$ cat src/rtl/alu_arbiter.sv
// Two-requester front end for a shared combinational ALU: arbitrates, latches the
// winner's operation, and returns the registered result with a one-cycle done pulse.
module alu_arbiter #(
    parameter int WIDTH = 32
) (
    input  logic             CLK,
    input  logic             Reset,
    input  logic             req0,
    input  logic             req1,
    input  logic [2:0]       op0,
    input  logic [2:0]       op1,
    input  logic [WIDTH-1:0] a0,
    input  logic [WIDTH-1:0] b0,
    input  logic [WIDTH-1:0] a1,
    input  logic [WIDTH-1:0] b1,
    output logic             gnt0,
    output logic             gnt1,
    output logic             done0,
    output logic             done1,
    output logic [WIDTH-1:0] result,
    output logic             zero,
    output logic [WIDTH-1:0] alu_a,
    output logic [WIDTH-1:0] alu_b,
    output logic [2:0]       alu_op,
    input  logic [WIDTH-1:0] alu_result,
    input  logic             alu_zero,
    output logic [1:0]       fsm_state
);

    // Handshake: a requester holds req and its op/operands stable until it sees its
    // gnt; dropping req earlier withdraws it. done marks result/zero valid for one cycle.
    typedef enum logic [1:0] {
        IDLE = 2'd0,
        EXEC = 2'd1,
        DONE = 2'd2
    } state_t;

    state_t state;
    logic   last_served;

    assign fsm_state = state;

    always_ff @(posedge CLK or negedge Reset) begin
        if (!Reset) begin
            state       <= IDLE;
            gnt0        <= 1'b0;
            gnt1        <= 1'b0;
            done0       <= 1'b0;
            done1       <= 1'b0;
            result      <= '0;
            zero        <= 1'b0;
            alu_a       <= '0;
            alu_b       <= '0;
            alu_op      <= 3'b000;
            last_served <= 1'b1;
        end else begin
            case (state)
                IDLE: begin
                    // On a tie the requester not served last wins; last_served also
                    // records the current winner for steering done in EXEC.
                    if (req0 && (!req1 || last_served)) begin
                        alu_op      <= op0;
                        alu_a       <= a0;
                        alu_b       <= b0;
                        gnt0        <= 1'b1;
                        last_served <= 1'b0;
                        state       <= EXEC;
                    end else if (req1) begin
                        alu_op      <= op1;
                        alu_a       <= a1;
                        alu_b       <= b1;
                        gnt1        <= 1'b1;
                        last_served <= 1'b1;
                        state       <= EXEC;
                    end
                end
                EXEC: begin
                    result <= alu_result;
                    zero   <= alu_zero;
                    gnt0   <= 1'b0;
                    gnt1   <= 1'b0;
                    done0  <= ~last_served;
                    done1  <= last_served;
                    state  <= DONE;
                end
                DONE: begin
                    done0 <= 1'b0;
                    done1 <= 1'b0;
                    state <= IDLE;
                end
                default: state <= IDLE;
            endcase
        end
    end

endmodule

$ cat config.mk
export PLATFORM = asap7
export DESIGN_NAME = alu_arbiter
export DESIGN_NICKNAME = d
export VERILOG_FILES = /design/src/rtl/alu_arbiter.sv
export SDC_FILE = /design/constraint.sdc
export NUM_CORES = 1
export LEC_CHECK = 0
export CAP_MARGIN = 40
export CORE_MARGIN = 1
export CORE_UTILIZATION = 60
export CORNER = BC
export CTS_BUF_LIST = BUFx4_ASAP7_75t_R BUFx8_ASAP7_75t_R BUFx16f_ASAP7_75t_R
export CTS_CLUSTER_SIZE = 40
export DETAILED_ROUTE_END_ITERATION = 8
export DONT_BUFFER_PORTS = 1
export PLACE_DENSITY = 0.88
export SKIP_LAST_GASP = 1
export SLEW_MARGIN = 5
export SYNTH_ARGS = -nofsm -noshare
export SYNTH_HDL_FRONTEND = slang
export SYNTH_SLANG_ARGS = --single-unit
$ cat constraint.sdc
# times in ps, capacitances in fF
create_clock -name CLK -period 240 [get_ports CLK]
set_input_delay 48 -clock CLK [delete_from_list [all_inputs] [get_ports CLK]]
set_output_delay 48 -clock CLK [all_outputs]
set_load 0.5 [all_outputs]
After elaboration in Yosys (flattened, before gate mapping)
Index checks and enable logic that the tools add are counted.
{"block": "totals", "romBits": 0, "latch_bits": 0, "reg_bits": 107, "memories": 0, "mem_bits_rw": 0, "input_bits": 171}
{"block": "classes", "n_reduce_logical": 10, "n_eq_ne": 6, "n_mul": 0, "magnitude_cmp": 0, "mux": 17, "n_addsub": 0, "n_shift": 0, "div": 0, "n_bitwise": 1}
{"op": "$mux W32", "count": 4}
{"op": "$pmux W1 S2", "count": 4}
{"op": "$mux W3", "count": 2}
{"op": "$ne A2 B2 Y1 const B", "count": 3}
{"op": "$reduce_bool A2 Y1", "count": 3}
{"op": "$mux W1", "count": 4}
{"op": "$mux W2", "count": 2}
{"op": "$pmux W2 S2", "count": 1}
{"op": "$reduce_and A2 Y1", "count": 2}
{"op": "$ne A3 B3 Y1 const B", "count": 1}
{"op": "$reduce_and A3 Y1", "count": 1}
{"op": "$eq A2 B1 Y1 const B", "count": 1}
{"op": "$eq A2 B2 Y1 const B", "count": 1}
{"op": "$logic_not A2 Y1", "count": 1}
{"op": "$logic_and A1 B1 Y1", "count": 1}
{"op": "$logic_not A1 Y1", "count": 1}
{"op": "$logic_or A1 B1 Y1", "count": 1}
{"op": "$not A1 Y1", "count": 1}

Longest topological paths before layout
Gate-level depths: netlist of run 1.
{"block": "logic_depth", "word_depth": 5, "mapped_depth": 7, "depth_no_buf": 5}

Worst setup path before layout of run 1
OpenSTA, ideal clock, no wires.
{"block": "synth_timing", "path_kind": "input port to flip-flop", "from": "input req0", "to": "register alu_a[0]", "required_ps": 225.4, "arrival_ps": 168.4, "path_slack_ps": 56.9, "n_path_buf": 3, "cell_stages": 7, "path_cell_list": "BUFx3 > NOR2x1 > OR3x1 > INVx3 > BUFx12f > BUFx6f > OA22x2"}
{"block": "synth_via", "elab_chain_len": 3}
{"element": "start, declared", "line_no": "8", "rtl": "input logic req0,"}
{"element": "$logic_and A1 B1 Y1 (*)", "line_no": "61", "rtl": "if (req0 && (!req1 || last_served)) begin"}
{"element": "$reduce_bool A2 Y1 (no source line)"}
{"element": "$reduce_and A2 Y1 (no source line)"}
{"element": "end signal, assigned", "line_no": "52", "rtl": "alu_a <= '0;"}
{"element": "end signal, assigned", "line_no": "63", "rtl": "alu_a <= a0;"}
{"element": "end signal, assigned", "line_no": "70", "rtl": "alu_a <= a1;"}
{"element": "end, declared", "line_no": "22", "rtl": "output logic [WIDTH-1:0] alu_a,"}
Mark *: on every way between the ends. The rest lies on a longest branch, timed or not.
A chain may end at the register's enable or synchronous reset.

Worst setup path in the final report of run 1
{"block": "layout_timing", "from": "register last_served", "to": "register alu_a[9]"}
{"block": "layout_via", "elab_chain_len": 4}
{"element": "start, declared", "line_no": "39", "rtl": "logic last_served;"}
{"element": "start signal, assigned", "line_no": "55", "rtl": "last_served <= 1'b1;"}
{"element": "start signal, assigned", "line_no": "66", "rtl": "last_served <= 1'b0;"}
{"element": "start signal, assigned", "line_no": "73", "rtl": "last_served <= 1'b1;"}
{"element": "$logic_or A1 B1 Y1 (*)", "line_no": "61"}
{"element": "$logic_and A1 B1 Y1 (*)", "line_no": "61"}
{"element": "$reduce_bool A2 Y1 (no source line)"}
{"element": "$reduce_and A2 Y1 (no source line)"}
Marks and branches as above.

==> flow_summary_export.csv, run 1 <==
group,metric,value,unit
route,drtPass1Iterations,4,
synthesis,synthesis.instances,620,
synthesis,ys_seq_elements,107,
floorplanning,initial_core_util,61.6,%
floorplanning,chipHeight,14.1,um
cts,cts_buffers,9,
route,drt_iter0_drc,241,
synthesis,avgSynthCellArea,0.142,um^2
worst_setup_path,worstSetupStartpointType,"flip-flop",
route,detail_route.vias_per_cell,7.78,
pwr,peakVddDrop,0.00975,V
cts,h-tree-depth,3,
synthesis,synth_area,88.1,um^2
worst_setup_path,slowest_stage,"DFFASRHQNx1",
floorplanning,core,143,um^2
global_routing,grt_pass1_vias,5775,
route,drt-wirelength-per-cell,2.50,um
cells_and_area,final_core_util,66.4,%
floorplanning,dieWidth,14.1,um
timing,final-max-slew-violation-count,0,
global_routing,grt_util_all_layers,12.0,%
global_routing,grt_pass1_wl,3.00,mm
cells_and_area,drive_above_1_share,24.8,%
worst_setup_path,critPathArrivalTime,237,ps
cells_and_area,layout_commonest_cell,"INVx1",
route,dr_wl_m3,889,um
cts,clockBufferDepth,2,
cells_and_area,final_cell_mix,"INVx1, DFFASRHQNx1, TIEHIx1",
cells_and_area,fin_nets,873,
timing,rsz0062_at_grt,"no",
route,vias,6184,
timing,period_share,82.6,%
route,wl,1.99,mm
worst_setup_path,path_cells,"AND2x4, BUFx3, OA21x2, OA22x2",
worst_setup_path,endpoint_kind,"flip-flop",
cts,clk_pin_slew,26,ps
worst_setup_path,max_stage_delay,64,ps
placement,dpl.hpwl,1.45,mm
timing,worst_slew_pin_slew,273,ps
cts,cts.root.buffer_cell,"BUFx4",
route,dr_wl_m4,357,um
worst_setup_path,critical_path.top_delay_family,"flip-flops",
cells_and_area,synthToLayoutAreaGrowth,7.83,%
timing,tns,0,ps
timing,setup_viol,0,
timing,fin_crit,198,ps
cts,cts_tree,"done",
synthesis,ys_seq_area_share,46.1,%
worst_setup_path,path_max_fanout,23,
job,drv_cap,0,
cells_and_area,antennaDiodeCount,0,
cts,clock_latency,51,ps
placement,gp_congestion,0.612,
worst_setup_path,worstPathRequired,278,ps
global_routing,grt_max_degree,108,
synthesis,synth_cell_types,22,
floorplanning,rows,44,
synthesis,ys_warn_count,1,
timing,fmax,5040,MHz
route,drc_errors,0,
pwr,cellPowerDensity,33900,nW/um^2
timing,fin_skew,3.40,ps
global_routing,grt_overflow,0,
cts,clock_sinks,107,
status,status,"complete, no violations",
timing,timing_hold_violations_final,0,
worst_setup_path,crit_buf_inv,1,
placement,port_buffers,0,
floorplanning,io_pins,277,
floorplanning,dieArea,199,um^2
route,detail-route-antenna-nets,0,
pwr,p_leak,40.8,nW
timing,relSlewSlack,14.6,%
worst_setup_path,crit_type,"reg2reg",
worst_hold_path,worstHoldPathType,"in2reg",
route,m2_length,525,um
## worst register-to-register path, stage by stage, from the launching register on
cell	delay (ps)
DFFASRHQNx1	64
AND2x4	34
BUFx3	39
OA21x2	33
OA22x2	17
## kinds of logic after synthesis
kind of cell | count (synthesis) | synth area share (%)
other cells | 1 | 0.0497
buf+inv | 163 | 11.2
flops | 107 | 46.1
simple gates | 108 | 10.7
compound gates | 240 | 31.8
xor+xnor | 1 | 0.182
## registers in the layout (all words and copies together) (netlist names)
| signal | count |
|---|---|
| alu_b | 32 |
| gnt1 | 1 |
| alu_a | 32 |
| done0 | 1 |
| last_served | 1 |
| done1 | 1 |
| fsm_state | 2 |
| zero | 1 |
| gnt0 | 1 |
| alu_op | 3 |
| result | 32 |
## cell usage after synthesis (all sizes together)
master / count / share of area, %
INV: 109 / 5.4
DFFASRHQN: 107 / 46
NAND2: 69 / 6.9
OA21: 69 / 8.0
OA22: 67 / 11
OAI21: 67 / 8.9
BUF: 54 / 5.8
AND3: 35 / 3.5
AO21: 34 / 3.4
NOR2: 2 / 0.20
AND2: 1 / 0.099
AOI21: 1 / 0.13
OA211: 1 / 0.13
OAI22: 1 / 0.17
OR3: 1 / 0.099
TIEHI: 1 / 0.050
XOR2: 1 / 0.18
## final timing paths
kind	startpoint	end	slack [ps]	cells past startpoint
min in group asynchronous	Reset	alu_b[13]	9	2
worst min-delay path	alu_result[26]	result[26]	3	2
worst max-delay path	last_served	alu_a[9]	42	4
max in group asynchronous	Reset	last_served	108	2
worst max register to register	last_served	alu_a[9]	42	4
worst min register to register	done1	done1	40	1
## layer usage
metal	vias to the layer above	global-route usage [%]	part of all wire (%)
M2	3244	22.9	26
M1	2101	-	-
M4	189	7.12	18
M3	650	22.5	45
M7	-	0	0
M5	0	7.20	11
M6	0	0	0
## repair_timing
action / 4_1_cts / 5_1_grt
endpoints found under the hold margin: 107 / 3
setup buffers: 0 / 0
hold buffers: 1 / 2
## stage by stage
| stage | setup WS, ps | power, W | cells | instance area (um^2) | hold slack (ps) |
|---|---|---|---|---|---|
| 2_1_floorplan | 56.9 | 0.00275 | 726 | 92.7 | 22.2 |
| 3_3_place_gp | 43.9 | 0.00279 | 776 | 92.1 | 39.0 |
| 3_5_place_dp | 40.3 | 0.00283 | 776 | 92.1 | 39.0 |
| 4_1_cts | 39.3 | 0.00321 | 793 | 94.8 | 1.94 |
| 5_1_grt | 33.6 | 0.00332 | 795 | 95.0 | 0.294 |
| 6_report | 41.7 | 0.00322 | 795 | 95.0 | 3.39 |
## area by class of cell
type	count	area, um^2
fillers	708	48.1
flip-flops and latches	107	40.6
multi-input cells	349	37.6
inverters	109	4.80
tie cells	107	4.68
well taps	88	2.57
repair buffers	19	2.13
clock inverters	7	1.68
clock buffers	9	0.919
## power by group
part | leakage (nW) | switching (W) | internal (W) | total [W]
Combinational | 26.7 | 0.000857 | 0.000668 | 0.00153
Sequential | 12.7 | 0.000111 | 0.00120 | 0.00131
Clock | 1.36 | 0.000265 | 0.000121 | 0.000386
Power figures use the tool's default switching activity.
==> run 2, diff against run 1 <==
==> constraint.sdc (replaced) <==
# times in ps, capacitances in fF
create_clock -name CLK -period 210 [get_ports CLK]
set_input_delay 42 -clock CLK [delete_from_list [all_inputs] [get_ports CLK]]
set_output_delay 42 -clock CLK [all_outputs]
set_load 0.5 [all_outputs]
==> run 2 against run 1 <==
  * Utilization up 3.4 points
  * Non-clock buffer count up 63
  * Maximum frequency up 7.7%
  * Global-route usage up 0.12 points
  * Register-to-register slack worse by 16 ps
  * Setup slack worse by 16 ps
  * Sequential share of layout area down 2.1 points
  * Sequential power up 14%
  * Clock-buffer cell count up 1
  * Highest routed layer unchanged
  * Largest power group unchanged
==> flow_summary_export.csv, run 2 (synthesized netlist as in run 1, its figures left out) <==
group,metric,value,unit
cts,cts_buffers,9,
pwr,switching_share,37.8,%
route,drt_iter0_drc,218,
global_routing,grt_overflow,0,
status,status,"complete, no violations",
global_routing,grt_pass1_wl,3.04,mm
floorplanning,chipHeight,14.1,um
cts,clock_latency,51,ps
worst_setup_path,worstPathRequired,249,ps
worst_setup_path,reg2reg_slack,26,ps
timing,fin_skew,3.57,ps
worst_setup_path,crit_type,"reg2reg",
timing,fin_crit,184,ps
cts,cts_setup_buffers,0,
cells_and_area,fin_nets,936,
placement,port_buffers,0,
pwr,pwr-share-clk,11.7,%
timing,relSlewSlack,44.0,%
cts,cts_tree,"done",
cells_and_area,fillers,640,
pwr,cellPowerDensity,37300,nW/um^2
cts,h-tree-depth,3,
cells_and_area,synthToLayoutAreaGrowth,13.3,%
cells_and_area,layout_commonest_cell,"INVx1",
timing,worst_slew_pin_slew,179,ps
job,drv_cap,0,
route,vias,6457,
cells_and_area,final_area,99.8,um^2
route,drtPass1Iterations,4,
cts,clock_sinks,107,
global_routing,grt_max_degree,108,
timing,rsz0062_at_grt,"no",
timing,final-max-slew-violation-count,0,
worst_hold_path,worstHoldPathType,"in2async",
worst_setup_path,critPathArrivalTime,223,ps
route,detail-route-antenna-nets,0,
pwr,p_seq_share,39.9,%
pwr,combPwrFrac,48.3,%
placement,dpl_cell_area,92.6,um^2
cts,clockBufferDepth,2,
placement,gp_congestion,0.600,
cts,clk_pin_slew,25,ps
pwr,p_leak,44.0,nW
placement,dpl.hpwl,1.45,mm
global_routing,grt_util_all_layers,12.1,%
cells_and_area,drive_above_1_share,30.9,%
pwr,p_switching,0.00141,W
worst_setup_path,worstSetupStartpointType,"flip-flop",
cells_and_area,reg.largest.list,"alu_a: 32 flops, alu_b: 32 flops, result: 32 flops",
cts,postCtsHoldBufs,34,
route,drt-wirelength-per-cell,2.40,um
floorplanning,initial_core_util,61.6,%
worst_setup_path,endpoint_kind,"flip-flop",
floorplanning,core,143,um^2
global_routing,grt_pass1_vias,6022,
cells_and_area,final_cell_mix,"INVx1, DFFASRHQNx1, TIEHIx1",
floorplanning,rows,44,
timing,timing.hold.ws,0.359,ps
cts,cts.root.buffer_cell,"BUFx4",
worst_setup_path,path_max_fanout,37,
floorplanning,io_pins,277,
route,detail_route.vias_per_cell,7.53,
pwr,power.total,0.00372,W
timing,timing_hold_violations_final,0,
floorplanning,dieWidth,14.1,um
cells_and_area,antennaDiodeCount,0,
route,wl,2.06,mm
timing,setup_viol,0,
pwr,intPower,0.00232,W
timing,period_share,87.7,%
route,drc_errors,0,
pwr,peakVddDrop,0.00989,V
timing,fmax,5430,MHz
timing,tns,0,ps
floorplanning,dieArea,199,um^2
==> run 2: cell count changes in the layout (fill, tap and decap cells not counted), sizes merged <==
cell / before / now
BUF: 28 / 92
INV: 112 / 111
==> run 2: final cells by class <==
class / instances / area (um^2) / area share (%)
sequential: 107 / 40.6 / 40.6
timing repair buffer: 82 / 7.01 / 7.02
tie: 107 / 4.68 / 4.69
clock inverter: 6 / 1.47 / 1.48
tap: 88 / 2.57 / 2.57
clock buffer: 10 / 1.09 / 1.10
inverter: 109 / 4.80 / 4.81
multi-input combinational: 349 / 37.6 / 37.7
==> run 2: per-stage QoR <==
step | instances | setup slack [ps] | utilization [%]
detailed placement | 780 | 29.0 | 64.8
floorplan | 726 | 30.3 | -
global route | 858 | 20.0 | 69.8
global placement | 780 | 28.6 | 64.8
finish | 858 | 25.9 | 69.8
CTS | 830 | 27.8 | 68.4
==> run 2: metal layers <==
layer | track usage (%) | share of wire (%) | wire (um)
M3 | 22.8 | 46 | 943
M5 | 7.10 | 11 | 216
M4 | 7.16 | 17 | 352
M6 | 0 | 0 | 0
M2 | 23.3 | 26 | 545
M7 | 0 | 0 | 0
==> run 2: final timing paths <==
kind	end	cells past startpoint	startpoint
max	gnt1	4	fsm_state[1]
min	alu_b[7]	2	Reset
max reg2reg	gnt1	4	fsm_state[1]
min reg2reg	done1	1	done1
max in group asynchronous	last_served	2	Reset
min in group CLK	alu_a[30]	2	a1[30]
==> run 2: power by group through the flow <==
stage,clock [W],combinational [W],sequential (W)
floorplan,0,0.00165,0.00150
global placement,0,0.00170,0.00151
detailed placement,0,0.00174,0.00152
CTS,0.000438,0.00178,0.00149
global route,0.000460,0.00188,0.00150
finish,0.000437,0.00180,0.00149
==> run 2: worst max-delay path, stage by stage (launching register included) <==
cell and delay [ps]:
DFFASRHQNx1 46, BUFx3 36, NAND2x1 24, BUFx3 31, OA21x2 22
==> run 3, diff against run 2 <==
--- a/config.mk
+++ b/config.mk
@@ -5,6 +5,7 @@
 export SDC_FILE = /design/constraint.sdc
 export NUM_CORES = 1
 export LEC_CHECK = 0
+export ABC_AREA = 1
 export CAP_MARGIN = 40
 export CORE_MARGIN = 1
 export CORE_UTILIZATION = 60
@@ -13,6 +14,7 @@
 export CTS_CLUSTER_SIZE = 40
 export DETAILED_ROUTE_END_ITERATION = 8
 export DONT_BUFFER_PORTS = 1
+export GPL_ROUTABILITY_DRIVEN = 0
 export PLACE_DENSITY = 0.88
 export SKIP_LAST_GASP = 1
 export SLEW_MARGIN = 5
==> run 3 against run 2 <==
  * Synthesized cell count fell by 1.6%
  * Clock power decreased by 2%
  * Setup slack got worse by 22 ps
  * Global-route usage grew 0.54 points
  * Design area increased by 6.5%
  * Via count rose by 2.4%
  * First-iteration DRC count is 1.4% lower
  * Critical path depth rose by 2
  * Utilization increased by 7.3 points
  * Clock-buffer cell count up 3
  * Sequential power rose by 3%
==> flow_summary_export.csv, run 3 <==
group,metric,value,unit
cells_and_area,synthToLayoutAreaGrowth,24.0,%
route,detail-route-antenna-nets,0,
route,drtPass1Iterations,4,
timing,fin_crit,206,ps
synthesis,ys_seq_area_share,47.3,%
global_routing,grt_max_degree,108,
cells_and_area,antennaDiodeCount,0,
timing,timing.hold.ws,3.93,ps
floorplanning,rows,43,
pwr,power.total,0.00436,W
route,detail_route.vias_per_cell,6.89,
cells_and_area,final_core_util,77.1,%
cts,clk_pin_slew,21,ps
timing,fin_skew,2.57,ps
synthesis,ys.flop_type,"DFFASRHQNx1",
worst_setup_path,crit_type,"reg2reg",
cts,cts.root.buffer_cell,"BUFx4",
cts,cts_tree,"done",
cts,clock_latency,48,ps
global_routing,grt_overflow,0,
worst_setup_path,worstSetupStartpointType,"flip-flop",
cts,h-tree-depth,3,
synthesis,synth_common_cells,"OAI21x1, DFFASRHQNx1, INVx1, NOR2x1, BUFx2",
global_routing,grt_util_all_layers,12.6,%
placement,dpl.hpwl,1.39,mm
floorplanning,core,138,um^2
cells_and_area,fin_nets,1041,
synthesis,synth_top_area_share,47.3,%
timing,timing_hold_violations_final,0,
synthesis,synth.area.top_cells,"DFFASRHQNx1, OAI21x1, NOR2x1",
timing,final-max-slew-violation-count,0,
route,drt_iter0_drc,215,
floorplanning,io_pins,277,
global_routing,grt_pass1_vias,6251,
pwr,combPwrFrac,55.1,%
floorplanning,initial_core_util,62.2,%
cts,clockBufferDepth,2,
pwr,intPower,0.00253,W
pwr,p_switching,0.00182,W
floorplanning,chipHeight,14.0,um
synthesis,async_flop_share,100,%
route,wl,2.08,mm
worst_setup_path,worstPathRequired,256,ps
synthesis,yosysMostFrequentCell,"OAI21x1",
synthesis,synthesis.instances,610,
floorplanning,dieWidth,14.0,um
cells_and_area,drive_above_1_share,24.1,%
timing,worst_slew_pin_slew,170,ps
status,status,"complete, no violations",
timing,rsz0062_at_grt,"no",
route,dr_wl_m3,984,um
pwr,switching_share,41.8,%
cells_and_area,layout_commonest_cell,"OAI21x1",
timing,fmax,4860,MHz
synthesis,avgSynthCellArea,0.141,um^2
worst_hold_path,worstHoldPathType,"in2reg",
route,vias,6609,
synthesis,synth_cell_types,21,
timing,tns,0,ps
worst_setup_path,endpoint_kind,"flip-flop",
pwr,p_leak,43.9,nW
pwr,peakVddDrop,0.0145,V
pwr,p_seq_share,35.1,%
cts,cts_buffers,9,
timing,setup_viol,0,
floorplanning,dieArea,195,um^2
route,drc_errors,0,
worst_setup_path,path_max_fanout,67,
cells_and_area,final_cell_mix,"OAI21x1, BUFx2, INVx1, DFFASRHQNx1, TIEHIx1",
cts,clock_sinks,107,
synthesis,synth_area,85.8,um^2
route,m2_length,562,um
placement,dpl_cell_area,91.6,um^2
global_routing,grt_pass1_wl,3.15,mm
synthesis,ys_seq_elements,107,
worst_setup_path,critPathArrivalTime,252,ps
placement,port_buffers,0,
cells_and_area,final_area,106,um^2
synthesis,yosysTopAreaCell,"DFFASRHQNx1",
route,dr_wl_m4,339,um
cells_and_area,reg.largest.list,"alu_a: 32 flops, alu_b: 32 flops, result: 32 flops",
timing,period_share,98.0,%
synthesis,ys_warn_count,1,
pwr,pwr-share-clk,9.8,%
pwr,cellPowerDensity,41000,nW/um^2
job,drv_cap,0,
timing,relSlewSlack,47.0,%
route,drt-wirelength-per-cell,2.17,um
## run 3: timing repair
item / 4_1_cts / 5_1_grt
hold endpoints to repair: 207 / 8
hold buffers: 158 / 11
setup buffers: 0 / 7
setup endpoints to repair: 0 / 37
## run 3: power by group through the flow
| stage | clock [W] | combinational [W] | sequential, W |
|---|---|---|---|
| after floorplan | 0 | 0.00173 | 0.00153 |
| after global placement | 0 | 0.00188 | 0.00156 |
| after detailed placement | 0 | 0.00193 | 0.00156 |
| after CTS | 0.000431 | 0.00230 | 0.00154 |
| after global routing | 0.000454 | 0.00252 | 0.00155 |
| final | 0.000428 | 0.00240 | 0.00153 |
## run 3: layout make-up
class,count,area [um^2]
well taps,86,2.51
flip-flops and latches,107,40.6
repair buffers,186,15.1
tie cells,107,4.68
fillers,577,31.6
clock inverters,1,0.0875
multi-input cells,350,37.0
inverters,109,4.81
clock buffers,13,1.62
## run 3: worst paths after layout
check / slack (ps) / depth (start not counted) / startpoint / to
hold reg to reg: 39 / 1 / done1 / done1
setup / recovery: 4 / 6 / fsm_state[1] / alu_b[14]
min in group asynchronous: 4 / 2 / Reset / result[22]
setup reg to reg: 4 / 6 / fsm_state[1] / alu_b[14]
max in group asynchronous: 137 / 2 / Reset / last_served
hold / removal: 4 / 2 / alu_result[28] / result[28]
## run 3: per-layer routing
layer	part of all wire (%)	vias up	global-route usage (%)
M6	0.048	2	0
M1	-	2333	-
M5	9.0	2	6.96
M7	0.048	-	0
M3	47	678	24.6
M4	16	180	6.31
M2	27	3414	24.9
## run 3: per-stage QoR
step                instances  setup slack [ps]
floorplan                 716              47.9
global placement          769              37.2
detailed placement        769              32.4
CTS                       941              18.1
global route              959              7.00
finish                    959              4.28
## run 3: worst max-delay path: stages (launching register included)
cell,delay [ps]
DFFASRHQNx1,41
BUFx3,18
NAND2x2,11
BUFx24,28
OAI21x1,32
OAI21x1,11
BUFx2,15
## run 3: cells by family (layout without fill, tap and decap cells)
group                    Yosys count  after routing  share of synthesized area [%]
other                              1            107                         0.0510
buffers and inverters            152            309                           9.57
flip-flops                       107            107                           47.3
AND/OR/NAND/NOR                  108            108                           11.2
XOR/XNOR                           1              1                          0.187
AO/OA/AOI/OAI                    240            240                           31.5
adder cells (fa/ha/maj)            1              1                          0.153
